### src/rtl/cic_decim_tail_pkg.sv
// cic_decim_tail_pkg: shared defaults and helpers
// for the CIC decimator tail (downsampler + combs).
package cic_decim_tail_pkg;

  localparam int DEF_DW      = 32;
  localparam int DEF_RATE_DW = 32;
  localparam int DEF_CIC_R   = 10;
  localparam int DEF_CIC_N   = 7;
  localparam int DEF_CIC_M   = 1;

  // A programmed rate of zero behaves as rate one.
  function automatic logic [63:0] eff_rate(
    input logic [63:0] rate
  );
    return (rate == 64'd0) ? 64'd1 : rate;
  endfunction

endpackage

### src/rtl/cic_decim_tail_comb.sv
// cic_comb_stage: one CIC differentiator,
// y = x - x[n-M], advancing only on input strobes.
module cic_comb_stage
  import cic_decim_tail_pkg::*;
#(
  parameter int SAMP_WIDTH = DEF_DW,
  parameter int CIC_M      = DEF_CIC_M
) (
  input  logic                  clk,
  input  logic                  reset_n,
  input  logic [SAMP_WIDTH-1:0] in_data,
  input  logic                  in_valid,
  output logic [SAMP_WIDTH-1:0] out_data,
  output logic                  out_valid
);

  logic [SAMP_WIDTH-1:0] dly_q [CIC_M];
  logic [SAMP_WIDTH-1:0] dly_d [CIC_M];
  logic [SAMP_WIDTH-1:0] out_q, out_d;
  logic                  valid_q, valid_d;

  // Difference against the oldest tap; shift line on strobe.
  always_comb begin
    dly_d   = dly_q;
    out_d   = out_q;
    valid_d = in_valid;
    if (in_valid) begin
      out_d    = in_data - dly_q[CIC_M-1];
      dly_d[0] = in_data;
      for (int i = 1; i < CIC_M; i++) begin
        dly_d[i] = dly_q[i-1];
      end
    end
  end

  // Stage registers; reset clears all history.
  always_ff @(posedge clk or negedge reset_n) begin
    if (!reset_n) begin
      for (int i = 0; i < CIC_M; i++) begin
        dly_q[i] <= '0;
      end
      out_q   <= '0;
      valid_q <= 1'b0;
    end else begin
      dly_q   <= dly_d;
      out_q   <= out_d;
      valid_q <= valid_d;
    end
  end

  assign out_data  = out_q;
  assign out_valid = valid_q;

endmodule

### src/rtl/cic_decim_tail.sv
// cic_decim_tail: decimate-by-R then CIC_N combs,
// one registered output per R accepted samples.
module cic_decim_tail
  import cic_decim_tail_pkg::*;
#(
  parameter int DW            = DEF_DW,
  parameter int RATE_DW       = DEF_RATE_DW,
  parameter int CIC_R         = DEF_CIC_R,
  parameter int CIC_N         = DEF_CIC_N,
  parameter int CIC_M         = DEF_CIC_M,
  parameter int VARIABLE_RATE = 1
) (
  input  logic               clk,
  input  logic               reset_n,
  input  logic [DW-1:0]      s_axis_in_tdata,
  input  logic               s_axis_in_tvalid,
  input  logic [RATE_DW-1:0] s_axis_rate_tdata,
  input  logic               s_axis_rate_tvalid,
  output logic [DW-1:0]      m_axis_out_tdata,
  output logic               m_axis_out_tvalid
);

  localparam logic [RATE_DW-1:0] ONE = RATE_DW'(1);

  logic [RATE_DW-1:0] rate_eff;
  logic               rate_load;
  logic [RATE_DW-1:0] cnt_q, cnt_d;
  logic [DW-1:0]      ds_data_q, ds_data_d;
  logic               ds_valid_q, ds_valid_d;
  logic [DW-1:0]      stg_data [CIC_N+1];
  logic [CIC_N:0]     stg_valid;

  if (VARIABLE_RATE != 0) begin : g_var_rate
    logic [RATE_DW-1:0] rate_q, rate_d;

    // A load applies to the sample in the same cycle.
    always_comb begin
      rate_d = rate_q;
      if (s_axis_rate_tvalid) begin
        rate_d = s_axis_rate_tdata;
      end
    end

    // Programmable rate register.
    always_ff @(posedge clk or negedge reset_n) begin
      if (!reset_n) begin
        rate_q <= RATE_DW'(CIC_R);
      end else begin
        rate_q <= rate_d;
      end
    end

    assign rate_load = s_axis_rate_tvalid;
    assign rate_eff  = RATE_DW'(eff_rate(64'(rate_d)));
  end else begin : g_fix_rate
    logic unused_rate;
    assign unused_rate =
      ^{s_axis_rate_tvalid, s_axis_rate_tdata};
    assign rate_load = 1'b0;
    assign rate_eff  = RATE_DW'(eff_rate(64'(CIC_R)));
  end

  // Phase counter; a rate load restarts the period.
  always_comb begin
    cnt_d      = cnt_q;
    ds_data_d  = ds_data_q;
    ds_valid_d = 1'b0;
    if (rate_load) begin
      cnt_d = '0;
      if (s_axis_in_tvalid) begin
        if (rate_eff == ONE) begin
          ds_data_d  = s_axis_in_tdata;
          ds_valid_d = 1'b1;
        end else begin
          cnt_d = ONE;
        end
      end
    end else if (s_axis_in_tvalid) begin
      if (cnt_q == rate_eff - ONE) begin
        ds_data_d  = s_axis_in_tdata;
        ds_valid_d = 1'b1;
        cnt_d      = '0;
      end else begin
        cnt_d = cnt_q + ONE;
      end
    end
  end

  // Downsampler registers.
  always_ff @(posedge clk or negedge reset_n) begin
    if (!reset_n) begin
      cnt_q      <= '0;
      ds_data_q  <= '0;
      ds_valid_q <= 1'b0;
    end else begin
      cnt_q      <= cnt_d;
      ds_data_q  <= ds_data_d;
      ds_valid_q <= ds_valid_d;
    end
  end

  assign stg_data[0]  = ds_data_q;
  assign stg_valid[0] = ds_valid_q;

  for (genvar k = 0; k < CIC_N; k++) begin : g_comb
    cic_comb_stage #(
      .SAMP_WIDTH(DW),
      .CIC_M     (CIC_M)
    ) u_comb (
      .clk      (clk),
      .reset_n  (reset_n),
      .in_data  (stg_data[k]),
      .in_valid (stg_valid[k]),
      .out_data (stg_data[k+1]),
      .out_valid(stg_valid[k+1])
    );
  end

  assign m_axis_out_tdata  = stg_data[CIC_N];
  assign m_axis_out_tvalid = stg_valid[CIC_N];

endmodule

### config.mk
export PLATFORM = ihp-sg13g2
export DESIGN_NAME = cic_decim_tail
export DESIGN_NICKNAME = d
export VERILOG_FILES = /design/src/rtl/cic_decim_tail_pkg.sv /design/src/rtl/cic_decim_tail_comb.sv /design/src/rtl/cic_decim_tail.sv
export SDC_FILE = /design/constraint.sdc
export NUM_CORES = 1
export LEC_CHECK = 0
export ABC_CLOCK_PERIOD_IN_PS = 3500
export BUFFER_PORTS_ARGS = -buffer_cell sg13g2_buf_4
export CAP_MARGIN = 20
export CORE_AREA = 20 20 421 324
export CTS_CLUSTER_DIAMETER = 100
export CTS_CLUSTER_SIZE = 5
export DETAILED_ROUTE_END_ITERATION = 7
export DIE_AREA = 0 0 441 344
export GPL_TIMING_DRIVEN = 0
export PLACE_DENSITY = 0.75
export SLEW_MARGIN = 25
export SYNTH_ARGS = -nofsm -noshare
export SYNTH_HDL_FRONTEND = slang
export SYNTH_SLANG_ARGS = --single-unit
### constraint.sdc
create_clock -name clk -period 3.5 [get_ports clk]
set_clock_uncertainty 0.15 [all_clocks]
set_input_delay 0.35 -clock clk [delete_from_list [all_inputs] [get_ports clk]]
set_output_delay 0.35 -clock clk [all_outputs]
set_load 0.01 [all_outputs]
Yosys cells after proc, flatten, opt, wreduce, memory -nomap -nowiden --
Cells that the tools add are included.
Word-level totals: input port bits 68, word-level logic and storage cells 58, output and inout bits 33, bits in registers 552
Cells by class: equal/unequal tests 3, add/subtract/negate cells 9, reductions and logical operators 4, muxes and demuxes 17
Operators with widths (number):
- $mux W32 | 10
- $sub A32 B32 Y32 | 7
- $add A32 B1 Y32 const B | 1
- $eq A32 B1 Y1 const B | 1
- $eq A32 B32 Y1 | 1
- $logic_not A32 Y1 | 1
- $sub A32 B1 Y32 const B | 1
- $mux W1 | 7
- $reduce_bool A2 Y1 | 2
- $reduce_and A3 Y1 | 1
- $ne A2 B1 Y1 const B | 1

Longest topological paths before layout --
Gate-level depths: netlist (run 1).
depth in word-level cells 8, mapped depth 22, mapped depth without buffers 15

Cells and area by module --
Synthesis (run 1) repeated with hierarchy kept, for this count alone.
Unflattened totals: cells, all modules 4269, area, all modules 65306.2 µm²
By module, submodules not included:
- cic_comb_stage | times used 7, area each 7460.7 µm², cells each 482
- cic_decim_tail | times used 1, area each 13081.3 µm², cells each 895

Least setup slack after synthesis (run 1) --
OpenSTA, ideal clock, no wires.
kind input -> register, from in s_axis_rate_tvalid, to reg ds_data_q[13], arrival time 2693 ps, stages 20, library setup time 119 ps, required time 3231 ps, path slack 538 ps, buffers on the path 5, path through buf_8 > mux2_1 > buf_2 > nor3_1 > nand2b_1 > nor3_1 > nand3_1 > nor4_1 > or2_1 > mux2_1 > a21oi_1 > nand3_1 > or4_1 > or4_1 > buf_4 > o21ai_1 > nand2_1 > buf_4 > buf_4 > mux2_1
Between the ends: word-level cells in the longest chain between the ends 7, elaborated cells on any way between the ends 10
Ends and longest elaborated chain:
- start: declaration | line cic_decim_tail.sv:18 | input logic s_axis_rate_tvalid,
- $mux W32 * | line cic_decim_tail.sv:39 | if (s_axis_rate_tvalid) begin
- net g_var_rate.rate_d[27] | line cic_decim_tail.sv:34 | logic [RATE_DW-1:0] rate_q, rate_d;
- $logic_not A32 Y1 | line cic_decim_tail_pkg.sv:15 | return (rate == 64'd0) ? 64'd1 : rate;
- $mux W32 * | line cic_decim_tail_pkg.sv:15
- $sub A32 B1 Y32 | line cic_decim_tail.sv:79 | if (cnt_q == rate_eff - ONE) begin
- $eq A32 B32 Y1 | line cic_decim_tail.sv:79
- $reduce_bool A2 Y1 (no source line)
- $reduce_and A3 Y1 (no source line) *
- end signal: assignment | line cic_decim_tail.sv:97 | ds_data_q <= ds_data_d;
- end: declaration | line cic_decim_tail.sv:28 | logic [DW-1:0] ds_data_q, ds_data_d;
The timed path passes the listed nets; every way through them passes the cells marked *. A chain may end at the register's enable or synchronous reset.

Worst setup path in the final report (run 1) --
from in s_axis_rate_tvalid, to reg ds_data_q[25]
The elaborated chain is that of the path after synthesis.

==> metrics list, run 1 <==
- Outcome: finished, violations left
- Failing checks: fanout limit
* Total wirelength of the detailed-routed design: 109.4 mm
- Across the run, the number of max-cap violations was 0.
- For this block, the via count after detailed routing is 25,400.
- Most common library cell in the layout ignoring fill and taps: sg13g2_buf_1
- Area Growth Syn to Fin: 15.54%
- By startpoint and endpoint, the worst setup path is classified as input pin to register.
- Worst-path fanout max: 8
* Number of distinct library cells after synthesis: 35
- The most critical setup path has its startpoint at s_axis_rate_tvalid.
- Least-Margin Pin Slew: 0.4165 ns
* Total of flip-flops plus latches after synthesis: 552
* Pin count of the biggest net entering global routing: 17
* Yosys warnings: 1
- Remaining routing DRC violations: 0
- Final antenna-violating net count: 0
- Clock edge transition at the registers on the reported setup and hold paths: 0.02 ns
* Multi-input logic area: 28,540 sq um
- HPWL reported at the end of detailed placement: 83.51 mm
- The via count of the first global-routing pass was 26,560.
* Area after detailed placement: 62,560 sq um
- The number of pins with negative max-slew slack in the final report was 0.
- Net switching is 14.81% of the power.
* Worst slew slack as a fraction of its limit: 83.39%
- Proportion of layout cells with a drive suffix above 1: 7.242%
- Summed over all cells, the static leakage comes to 3653 nW.
- Source-to-sink clock delay at the later pin of the worst-skew pair: 0.35 ns
* Cell Pwr Density: 239.4 nW/um^2
- The clock network burns 46.0% of the power.
- Setup crit start kind: input pin
- Sink Count: 552
* Kind of end point of the critical path: register
- Pre-Repair DR Iteration Count: 5
- After technology mapping, the gate count stands at 3,749.
* Antenna violations before repair: 0
- Of the synthesized area, sequential elements account for 45.24%.
- In this run, the combinational gates consume 2.1% of the power.
- The final critical path takes up 96.43% of the cycle.
- From bottom edge to top edge, the die measures 344 um.
* Number of setup violations in the final report: 0
- The first global-routing pass estimated 173.2 mm of wire.
- Reg-to-reg startpoint: cnt_q[0]
- Clock tree from TritonCTS: done
- The floorplan step defined a core boundary enclosing 119,700 sq um.
* Peak VDD IR: 11,260 uV
- The layout has 6,138 filler cells.
- Worst Hold Margin: 0.05162 ns
* CTS H-tree lvls: 4
* Maximum buffer depth of the clock tree: 3
- After detailed routing, the average wire length per cell comes to 26.06 um.
* # rows: 79
- Summed over all layers, the global routing overflow is 0.
- Final Hold Viols: 0
- Source of the worst hold timing path: ds_valid_q
* Syn Std Cell Area: 59,780 sq um
- Total Nets Final: 4,266
- Die area: 151,700 sq um
- Max Clk Rate: 0.2963 GHz
- Internal power: 14.08 mW
* Mean cell area of the mapped netlist: 15.95 sq um
- Sequential cells burn 52.0% of the power.
- Required time of the critical path: 3.58 ns
- Once the floorplan was initialized, standard cells occupied 49.95% of the core.
- For this design the total switching power over the nets is 2.449 mW.
- The first routing iteration left 1,016 violations.
* Total global routing track utilization: 9.313%
* Post-synthesis net count: 3,817
* Horizontal extent of the die: 441 um
- Data arrives at the worst endpoint at 3.45 ns.
* HP Class: register to register
- After routing the design area is 69,070 sq um.
- Dividing the detail-routed via count by the number of cells gives 6.050.
- The number of max-fanout violations in the final report was 1.
- Number of clock buffers inserted by TritonCTS: 128
* Commonest non-fill, non-tap cells in the layout: sg13g2_buf_1, sg13g2_dfrbpq_1, sg13g2_mux2_1
- Final critical delay including setup and external delays: 3.375 ns
- Count of buffers from port buffering: 99
- The design received a total of 0 well taps at floorplan.
- The congestion estimate from routability-driven global placement came to 0.4899.
- Setup repair after global routing left no endpoint under its margin.
- During I/O placement, the number of pins put on the boundary was 101.
- Summing all flip-flop and latch instances after layout gives 27,040 sq um.
* Root Buffer Master: sg13g2_buf_16
- The repair_antennas step left the layout with diodes totalling 0.
==> per-layer routing <==
metal   GRT usage [%]  vias to the layer above  routed length, um
Metal5              0                        -                  0
Metal4        0.01668                        0               1735
Metal3          17.19                      328              55280
Metal2          20.28                    11440              52370
Metal1              -                    13630                  -
==> worst paths after layout <==
kind                                               to  slack, ns  depth (start not counted)
max in group asynchronous   g_comb[1].u_comb.dly_q[0]       1.61                          7
setup reg to reg                            cnt_q[31]       0.21                         21
hold / removal             g_comb[0].u_comb.out_valid       0.05                          0
hold reg to reg            g_comb[0].u_comb.out_valid       0.05                          0
min in group asynchronous                   cnt_q[31]       0.56                          3
setup / recovery                        ds_data_q[25]       0.12                         25
==> synthesized netlist by cell type, drive strengths merged <==
| library cell | number | area share [%] |
|---|---|---|
| nor2b | 168 | 2.5 |
| a21o | 38 | 0.81 |
| nand3 | 57 | 0.87 |
| or2 | 30 | 0.46 |
| o21ai | 265 | 4.0 |
| a21oi | 270 | 4.1 |
| mux2 | 297 | 9.0 |
| inv | 151 | 1.4 |
| or4 | 9 | 0.22 |
| nand2b | 209 | 3.2 |
| xnor2 | 277 | 6.7 |
| a22oi | 25 | 0.45 |
| nor4 | 27 | 0.58 |
| xor2 | 134 | 3.3 |
| nor3 | 54 | 0.86 |
| buf | 431 | 5.7 |
| nor2 | 293 | 3.6 |
| and4 | 7 | 0.17 |
| nand4 | 32 | 0.58 |
| or3 | 17 | 0.36 |
| nand2 | 286 | 3.5 |
| and3 | 12 | 0.25 |
| and2 | 44 | 0.67 |
| nand3b | 14 | 0.30 |
| a221oi | 50 | 1.2 |
| dfrbpq | 552 | 45 |
==> worst max-delay path: stages <==
cell and delay [ns]:
sg13g2_buf_4 0.07, sg13g2_buf_8 0.08, sg13g2_buf_8 0.09, sg13g2_buf_4 0.11, sg13g2_buf_4 0.12, sg13g2_buf_4 0.12
sg13g2_buf_8 0.09, sg13g2_mux2_2 0.19, sg13g2_nor4_2 0.21, sg13g2_nand4_1 0.21, sg13g2_buf_1 0.11, sg13g2_buf_1 0.08
sg13g2_nor2_1 0.07, sg13g2_xnor2_1 0.07, sg13g2_nor4_1 0.17, sg13g2_nand4_1 0.18, sg13g2_or4_1 0.21, sg13g2_or4_1 0.17
sg13g2_buf_4 0.10, sg13g2_o21ai_1 0.08, sg13g2_nand2_1 0.07, sg13g2_buf_4 0.11, sg13g2_buf_4 0.09, sg13g2_buf_2 0.13
sg13g2_mux2_1 0.15
==> sequential cells by signal (all words and copies together) (netlist names) <==
register,cells
g_comb.u_comb.dly_q,224
g_comb.u_comb.out_data,224
cnt_q,32
ds_data_q,32
g_var_rate.rate_q,32
g_comb.u_comb.out_valid,7
ds_valid_q,1
==> stage by stage <==
stage          cells  utilization, %  TNS (ns)  power, mW  worst slack, ns
2_1_floorplan   3749               -         0      8.786           0.5378
3_3_place_gp    3848           51.15   -357.17      9.009          -0.9564
3_5_place_dp    4033           52.27    -60.71      8.971           -1.098
4_1_cts         4196           57.65         0      16.57          0.01856
5_1_grt         4198           57.71         0      16.85         0.005428
6_report        4198           57.71         0      16.54           0.1250
==> kinds of logic (layout without fill, tap and decap cells) <==
group           after synthesis  in the layout  synth area share (%)
buf+inv                     582           1031                 7.084
flops                       552            552                 45.24
compound gates              648            648                 10.59
simple gates               1259           1259                 18.09
mux                         297            297                 9.015
xor+xnor                    411            411                 9.980
==> repair_timing <==
action                     4_1_cts  5_1_grt
setup buffers                    4        2
hold buffers                    29        1
setup endpoints to repair       65       45
hold endpoints to repair        29        1
resized for setup               14        9
pin swaps                        3        4
==> cell type report <==
| class | instances | share of cell area [%] |
|---|---|---|
| multi-input cells | 2615 | 41.32 |
| flip-flops and latches | 552 | 39.15 |
| clock buffers | 130 | 8.506 |
| plain buffers | 430 | 4.928 |
| repair buffers | 320 | 4.907 |
| inverters | 151 | 1.193 |
==> power by group through the flow <==
stage | clock, mW | sequential, mW | combinational (mW)
after detailed placement | 0 | 8.66 | 0.316
after global placement | 0 | 8.73 | 0.276
final | 7.60 | 8.59 | 0.341
after global routing | 7.89 | 8.59 | 0.372
after floorplan | 0 | 8.66 | 0.127
after CTS | 7.63 | 8.59 | 0.340
(Power assumes the default switching activity.)
==> inputs of run 2 (changes only) <==
Settings changed: ABC_AREA from default to 1, CAP_MARGIN 20 to default, CORE_AREA 20 20 421 324 to 20 20 412 317, DIE_AREA 0 0 441 344 to 0 0 432 337, GPL_TIMING_DRIVEN 0 to default.
==> metrics list, run 2 <==
- The cell type with the highest occurrence count on the critical path was sg13g2_nand3_1 (was sg13g2_buf_4).
* Total area of sequential cells: 27,040 sq um (unchanged)
* Metal2 demand-to-capacity share in global routing: 19.05% (was 20.28%)
* Area Growth Syn to Fin: 15.70% (was 15.54%)
* Setup TNS Final: 0 ns (unchanged)
- Most frequent cell after synthesis: sg13g2_nor2_1 (was sg13g2_dfrbpq_1)
* Count of buffers from port buffering: 100 (was 99)
- Multi-input logic area: 26,070 sq um (was 28,540 sq um)
- Core footprint: 114,000 sq um (was 119,700 sq um)
- Taps Inserted: 0 (unchanged)
- The post-route fraction of the period consumed by the critical path came to 94.46% (was 96.43%).
- Worst Hold Margin: 0.1145 ns (was 0.05162 ns)
* First-pass GRT wire length: 149.5 mm (was 173.2 mm)
- Proportion of layout cells with a drive suffix above 1: 8.068% (was 7.242%)
- The post-synthesis cell type count was 35 (unchanged).
- The post-synthesis register bit count was 552 (unchanged).
- The aggregate global routing overflow is 0 (unchanged).
* Pin count of the biggest net entering global routing: 17 (unchanged)
- Final antenna-violating net count: 0 (unchanged)
* Final estimated routing congestion in global placement: 0.4934 (was 0.4899)
* Core utilization of the finished layout: 57.95% (was 57.71%)
- Final cell count without fillers: 4,524 (was 4,198)
* Cell with the biggest individual delay on the critical path: sg13g2_nand4_1 (was sg13g2_nor4_2)
- The maximum fanout count along the critical path came to 8 (unchanged).
- Clock edge transition at the registers on the reported setup and hold paths: 0.02 ns (about the same)
* Fraction of post-synthesis cell area in the top cell type by area: 47.36% (was 45.24%)
- Area after detailed placement: 59,560 sq um (was 62,560 sq um)
- The critical path startpoint is s_axis_rate_tvalid (unchanged).
- # rows: 77 (was 79)
- Longest individual stage delay on the worst path: 0.19 ns (was 0.21 ns)
- Total wirelength of the detailed-routed design: 89.44 mm (was 109.4 mm)
- The number of clock buffers inserted by TritonCTS came to 128 (unchanged).
* Commonest non-fill, non-tap cells in the layout: sg13g2_nor2_1, sg13g2_nand2_1, sg13g2_dfrbpq_1 (was sg13g2_buf_1, sg13g2_dfrbpq_1, sg13g2_mux2_1)
- The total power draw came to 27.87 mW (was 16.54 mW).
- The top achievable clock speed is 0.3025 GHz (was 0.2963 GHz).
* Antenna violations before repair: 0 (unchanged)
- The Metal4 track demand over resource in global routing was 0% (was 0.01668%).
- Kind of critical path: input pin to register (unchanged)
- Maximum buffer depth of the clock tree: 3 (unchanged)
* Least-Margin Pin Slew: 0.2657 ns (was 0.4165 ns)
- Design Area, Final: 66,060 sq um (was 69,070 sq um)
* Remaining routing DRC violations: 0 (unchanged)
* Average wire length per cell after detail routing: 19.77 um (was 26.06 um)
* Sink Count: 552 (unchanged)
* Worst slew slack as a fraction of its limit: 89.40% (was 83.39%)
- Metal3 usage: 13.49% (was 17.19%)
- Total Nets Final: 4,592 (was 4,266)
- Horizontal extent of the die: 432 um (was 441 um)
- The CTS root buffer is sg13g2_buf_16 (unchanged).
- The minimum setup slack after placement came to -0.1947 ns (was -1.098 ns).
* WP buf/inv: 7 (was 13)
- The data arrival at the endpoint of the critical path is 3.38 ns (was 3.45 ns).
- The top cell type by total area after synthesis is sg13g2_dfrbpq_1 (unchanged).
- Most common library cell in the layout ignoring fill and taps: sg13g2_nor2_1 (was sg13g2_buf_1)
- Reg-to-reg startpoint: g_var_rate.rate_q[15] (was cnt_q[0])
* # fillers: 6,050 (was 6,138)
- The via count of the first global-routing pass was 26,370 (was 26,560).
* Clock tree from TritonCTS: done (unchanged)
- Total global routing track utilization: 7.993% (was 9.313%)
* Number of DRC violations after detailed-routing iteration 0: 925 (was 1,016)
* Leakage component of the power: 3445 nW (was 3653 nW)
- The worst setup margin came to 0.1940 ns (was 0.1250 ns).
- Yosys warnings: 1 (unchanged)
- The busiest metal layer after global routing was Metal2 (unchanged).
- Mean cell area of the mapped netlist: 14.04 sq um (was 15.95 sq um)
- Top-level port count: 101 (unchanged)
- Count of maximum capacitance violations: 0 (unchanged)
* Cell Pwr Density: 421.8 nW/um^2 (was 239.4 nW/um^2)
- The cell area after synthesis was 57,100 sq um (was 59,780 sq um).
- Predominant post-synthesis flop cell: sg13g2_dfrbpq_1 (unchanged)
* Number of antenna repair diodes: 0 (unchanged)
- HPWL reported at the end of detailed placement: 67.05 mm (was 83.51 mm)
- The placed instance count is 4,354 (was 4,033).
* Most frequent cells after synthesis: sg13g2_nor2_1, sg13g2_nand2_1, sg13g2_dfrbpq_1, sg13g2_a21oi_1, sg13g2_inv_1 (was sg13g2_dfrbpq_1, sg13g2_buf_1, sg13g2_mux2_1, sg13g2_nor2_1, sg13g2_nand2_1)
- Total via count after detailed routing: 25,560 (was 25,400)
- The number of pins with negative max-slew slack in the final report came to 0 (unchanged).
* Required time of the critical path: 3.58 ns (about the same)
- The number of max-fanout violations in the final report is 1 (unchanged).
- Post-synthesis net count: 4,136 (was 3,817)
- Source of the worst hold timing path: s_axis_rate_tdata[27] (was ds_valid_q)
* Number of setup violations in the final report: 0 (unchanged)
- The cell class contributing the biggest share of worst-path delay was simple AND/OR/NAND/NOR gates (was buffers and inverters).
- Outcome: finished, violations left (unchanged)
- Setup crit start kind: input pin (unchanged)
* Die area: 145,600 sq um (was 151,700 sq um)
- Starting density of the core: 50.08% (was 49.95%)
- Failing checks: fanout limit (unchanged).
- Synth Instances: 4,068 (was 3,749)
- Die height: 337 um (was 344 um)
- Source-to-sink clock delay at the later pin of the worst-skew pair: 0.34 ns (was 0.35 ns)
- The count of endpoints failing hold in the final timing report is 0 (unchanged).
* Pre-Repair DR Iteration Count: 5 (unchanged)
- The via-per-instance ratio was 5.650 (was 6.050).
- HP Class: input pin to register (was register to register)
* Kind of end point of the critical path: register (unchanged)
- The level count of the clock H-tree is 4 (unchanged).
* Peak VDD IR: 7923 uV (was 11,260 uV)
* Leading cell types by total area after synthesis: sg13g2_dfrbpq_1, sg13g2_nor2_1, sg13g2_nand2_1, sg13g2_a21oi_1, sg13g2_inv_1 (was sg13g2_dfrbpq_1, sg13g2_mux2_1, sg13g2_xnor2_1, sg13g2_buf_1, sg13g2_a21oi_1)
- Portion of the post-synthesis area used by sequential elements: 47.36% (was 45.24%)
- The final period demand of the worst path came to 3.306 ns (was 3.375 ns).
[run 2: cell families (layout without fill, tap and decap cells)]
family	count (synthesis)	after routing	synth area share [%]
and+or+nand+nor	2026	2026	28.01
AOI/OAI and AO/OA	663	663	10.63
buffers and inverters	554	1010	7.010
DFF	552	552	47.36
xor gates and xnor gates	265	265	6.737
muxes	8	8	0.2574
[run 2: per-layer routing]
layer | share of wire, % | routed length, um | vias to the layer above
Metal4 | 1.0 | 921 | 3
Metal1 | - | - | 14150
Metal3 | 46 | 41110 | 166
Metal2 | 53 | 47380 | 11240
Metal5 | 0.037 | 33 | -
[run 2: path summary, 6_finish.rpt]
kind                                            endpoint  slack [ns]  depth (start not counted)
max in group asynchronous  g_comb[0].u_comb.out_data[29]        2.05                          6
min in group asynchronous  g_comb[1].u_comb.out_data[11]        0.28                          2
max reg2reg                                ds_data_q[23]        0.27                         27
min reg2reg                                ds_data_q[12]        0.14                          2
max                                        ds_data_q[23]        0.19                         29
min                                g_var_rate.rate_q[27]        0.11                          4
[run 2: report_power, final]
| group | switching, mW | internal (mW) |
|---|---|---|
| logic | 4.62 | 3.46 |
| registers | 0.930 | 11.3 |
| clock network | 2.21 | 5.35 |
[run 2: tightest hold or removal path, delay by kind of cell]
kind	cells	cell delay (ns)
and+or+nand+nor	2	0.12
buffers and inverters	2	0.10
[run 2: layout make-up]
type,count,area share [%]
Sequential cell,552,40.93
Multi-Input combinational cell,2962,39.47
Clock buffer,130,8.893
Timing Repair Buffer,504,7.575
Inverter,376,3.131
[run 2: timing repair]
action,CTS,global route
setup buffers,0,7
hold endpoints to repair,24,9
resized for setup,0,4
setup endpoints to repair,0,64
hold buffers,24,9
==> inputs of run 3 (changes only) <==
Settings changed: CORE_AREA 20 20 412 317 to 20 20 420 324, DIE_AREA 0 0 432 337 to 0 0 440 344, SYNTH_HIERARCHICAL from default to 1.
==> metrics list, run 3 <==
- Outcome: finished, violations left (unchanged).
- Failing checks: fanout limit (unchanged)
* Pin count of the biggest net entering global routing: 17 (unchanged)
* Count of placed standard cells including taps: 4,428 (was 4,354)
* Core footprint: 119,400 sq um (was 114,000 sq um)
- The clock transition at the register clock pins on the worst setup and hold paths after CTS was 0.02 ns (about the same).
* Most frequent cell after synthesis: sg13g2_nor2_1 (unchanged)
- The final setup TNS is 0 ns (unchanged).
- The antenna diode instance count came to 0 (unchanged).
- The static leakage power is 3703 nW (was 3445 nW).
* Predominant post-synthesis flop cell: sg13g2_dfrbpq_1 (unchanged)
- Arrival time at the worst endpoint: 3.33 ns (was 3.38 ns)
- The reported max-cap violation count is 0 (unchanged).
- Least-Margin Pin Slew: 0.3615 ns (was 0.2657 ns)
- Design Area, Final: 68,050 sq um (was 66,060 sq um)
* Leading cell types by total area after synthesis: sg13g2_dfrbpq_1, sg13g2_nor2_1, sg13g2_nand2_1, sg13g2_a21oi_1, sg13g2_nand2_2 (was sg13g2_dfrbpq_1, sg13g2_nor2_1, sg13g2_nand2_1, sg13g2_a21oi_1, sg13g2_inv_1)
* Starting density of the core: 49.97% (was 50.08%)
* Kind of end point of the critical path: register (unchanged)
- The count of endpoints failing hold in the final timing report came to 0 (unchanged).
- Max-fanout violation count: 1 (unchanged)
* Total wirelength of the detailed-routed design: 93.53 mm (was 89.44 mm)
- The post-synthesis to final-layout area growth was 14.05% (was 15.70%).
- HP Class: input pin to register (unchanged)
* Root Buffer Master: sg13g2_buf_16 (unchanged)
- Yosys warnings: 10 (was 1)
- The initial antenna violation count came to 0 (unchanged).
- Mean cell area of the mapped netlist: 14.31 sq um (was 14.04 sq um)
- Worst-path fanout max: 8 (unchanged)
* Die height: 344 um (was 337 um)
* Portion of the post-synthesis area used by sequential elements: 45.32% (was 47.36%)
- Setup repair after global routing left no endpoint under its margin.
* Count of buffers from port buffering: 100 (unchanged)
- The top achievable clock speed came to 0.3083 GHz (was 0.3025 GHz).
- Worst Setup Slack, final: 0.2566 ns (was 0.1940 ns)
- The number of iterations in the first detailed-routing pass was 4 (was 5).
- The level count of the clock H-tree was 4 (unchanged).
* Longest individual stage delay on the worst path: 0.37 ns (was 0.19 ns)
- The via count of the first global-routing pass was 26,810 (was 26,370).
- The post-synthesis cell type count was 35 (unchanged).
* Routed via count divided by cell count: 5.718 (was 5.650)
- The worst-path cell with the longest stage delay is sg13g2_dlygate4sd3_1 (was sg13g2_nand4_1).
- The top-area cell type share of the netlist area came to 45.32% (was 47.36%).
- Most frequent cells after synthesis: sg13g2_nor2_1, sg13g2_nand2_1, sg13g2_dfrbpq_1, sg13g2_a21oi_1, sg13g2_inv_1 (unchanged).
* # fillers: 6,315 (was 6,050)
- The worst max-slew margin expressed relative to the limit was 85.58% (was 89.40%).
- Post-Place Setup Slack: 0.01322 ns (was -0.1947 ns)
* Top-level port count: 101 (unchanged)
- Most frequent CP cell: sg13g2_nand2_1 (was sg13g2_nand3_1)
- The number of clock buffers inserted by TritonCTS is 128 (unchanged).
- Peak VDD IR: 12,270 uV (was 7923 uV)
- The synthesized instance count came to 4,169 (was 4,068).
- GR Overflow Total: 0 (unchanged)
- Remaining routing DRC violations: 0 (unchanged)
- Final antenna-violating net count: 0 (unchanged)
- The routability congestion estimate is 0.5183 (was 0.4934).
- The maximum root-to-sink buffer count is 3 (unchanged).
- The global-route usage over all layers was 8.027% (was 7.993%).
* Source-to-sink clock delay at the later pin of the worst-skew pair: 0.35 ns (was 0.34 ns)
- First-pass GRT wire length: 155.4 mm (was 149.5 mm)
* Die area: 151,400 sq um (was 145,600 sq um)
* Setup crit start kind: input pin (unchanged)
- Horizontal extent of the die: 440 um (was 432 um)
- Worst Hold Margin: 0.04438 ns (was 0.1145 ns)
- Kind of critical path: input pin to register (unchanged)
* Biggest area consumer among synthesized cells: sg13g2_dfrbpq_1 (unchanged)
- The required time at the worst-slack endpoint came to 3.58 ns (about the same).
- The share of the core filled with cells was 56.99% (was 57.95%).
- Total Nets Final: 4,669 (was 4,592)
- HPWL reported at the end of detailed placement: 70.58 mm (was 67.05 mm)
- Commonest non-fill, non-tap cells in the layout: sg13g2_nor2_1, sg13g2_nand2_1, sg13g2_dfrbpq_1 (unchanged).
- The total power draw was 29.13 mW (was 27.87 mW).
- The number of pins with negative max-slew slack in the final report was 0 (unchanged).
- The most common library cell in the layout ignoring fill and taps was sg13g2_nor2_1 (unchanged).
* Average wire length per cell after detail routing: 20.32 um (was 19.77 um)
- Sink Count: 552 (unchanged)
- The non-filler instance count after layout was 4,602 (was 4,524).
- The via count was 26,310 (was 25,560).
* # rows: 79 (was 77)
- The cell area power density came to 428.0 nW/um^2 (was 421.8 nW/um^2).
- Total of flip-flops plus latches after synthesis: 552 (unchanged)
* Number of DRC violations after detailed-routing iteration 0: 942 (was 925)
* Taps Inserted: 0 (unchanged)
* Portion of the clock cycle consumed by the worst path in the final layout: 92.67% (was 94.46%)
- Number of setup violations in the final report: 0 (unchanged)
* Post-synthesis net count: 4,237 (was 4,136)
* Final critical delay including setup and external delays: 3.243 ns (was 3.306 ns)
- The clock tree from TritonCTS was done (unchanged).
- The cell area after synthesis came to 59,670 sq um (was 57,100 sq um).
- The standard cell area after detailed placement was 61,530 sq um (was 59,560 sq um).
- The share of cells above drive strength 1 is 18.30% (was 8.068%).
## run 3: cell count changes in the layout (fill, tap and decap cells not counted), sizes merged, moves of 13 or more
cell / previous run / this run
nor2b: 62 / 89
xnor2: 127 / 85
inv: 376 / 423
buf: 601 / 521
nor2: 793 / 806
nand2: 773 / 919
nand2b: 199 / 142
xor2: 138 / 169
a22oi: 16 / 36
a21oi: 495 / 463
## run 3: cell type report
class	count	area, sq um	area share, %
flip-flops and latches	552	27040	39.74
clock inverters	2	12.70	0.01866
inverters	421	2602	3.824
clock buffers	129	5851	8.599
multi-input cells	3070	28330	41.63
repair buffers	428	4209	6.186
## run 3: timing repair
| action | in CTS | in global routing |
|---|---|---|
| setup endpoints to repair | 0 | 17 |
| hold buffers | 36 | 0 |
| setup buffers | 0 | 7 |
| resized for setup | 0 | 5 |
| endpoints found under the hold margin | 36 | 0 |
## run 3: final timing paths
kind	start	end	slack, ns	cells after the start
min in group asynchronous	reset_n	g_comb[3].u_comb/dly_q[6]	0.29	2
worst max register to register	cnt_q[1]	cnt_q[27]	0.38	24
worst min-delay path	s_axis_in_tdata[31]	ds_data_q[31]	0.04	3
max in group asynchronous	reset_n	g_comb[0].u_comb/dly_q[31]	2.07	6
worst min register to register	ds_data_q[27]	ds_data_q[27]	0.14	2
worst max-delay path	s_axis_rate_tdata[17]	ds_data_q[24]	0.26	31
## run 3: layer usage
metal	vias to the layer above	routed length (um)	global-route usage (%)	part of all wire, %
Metal1	14410	-	-	-
Metal3	272	43340	13.61	46
Metal5	-	0	0	0
Metal4	0	1246	0	1.3
Metal2	11630	48940	19.01	52
## run 3: kinds of logic after synthesis
kind of cell	Yosys count	synth area share (%)
and+or+nand+nor	2152	30.72
muxes	7	0.2129
xor gates and xnor gates	254	6.179
buffers and inverters	547	7.225
AOI/OAI and AO/OA	657	10.34
DFF	552	45.32
## run 3: critical path, delay by kind of cell
kind            cells  cell delay (ns)
simple gates       22             1.82
buf+inv             8             1.06
compound gates      1             0.08
## run 3: where the power goes
part,internal [mW],switching [mW]
sequential,11.3,1.12
combinational,3.92,5.19
clock,5.33,2.23
total,20.6,8.55
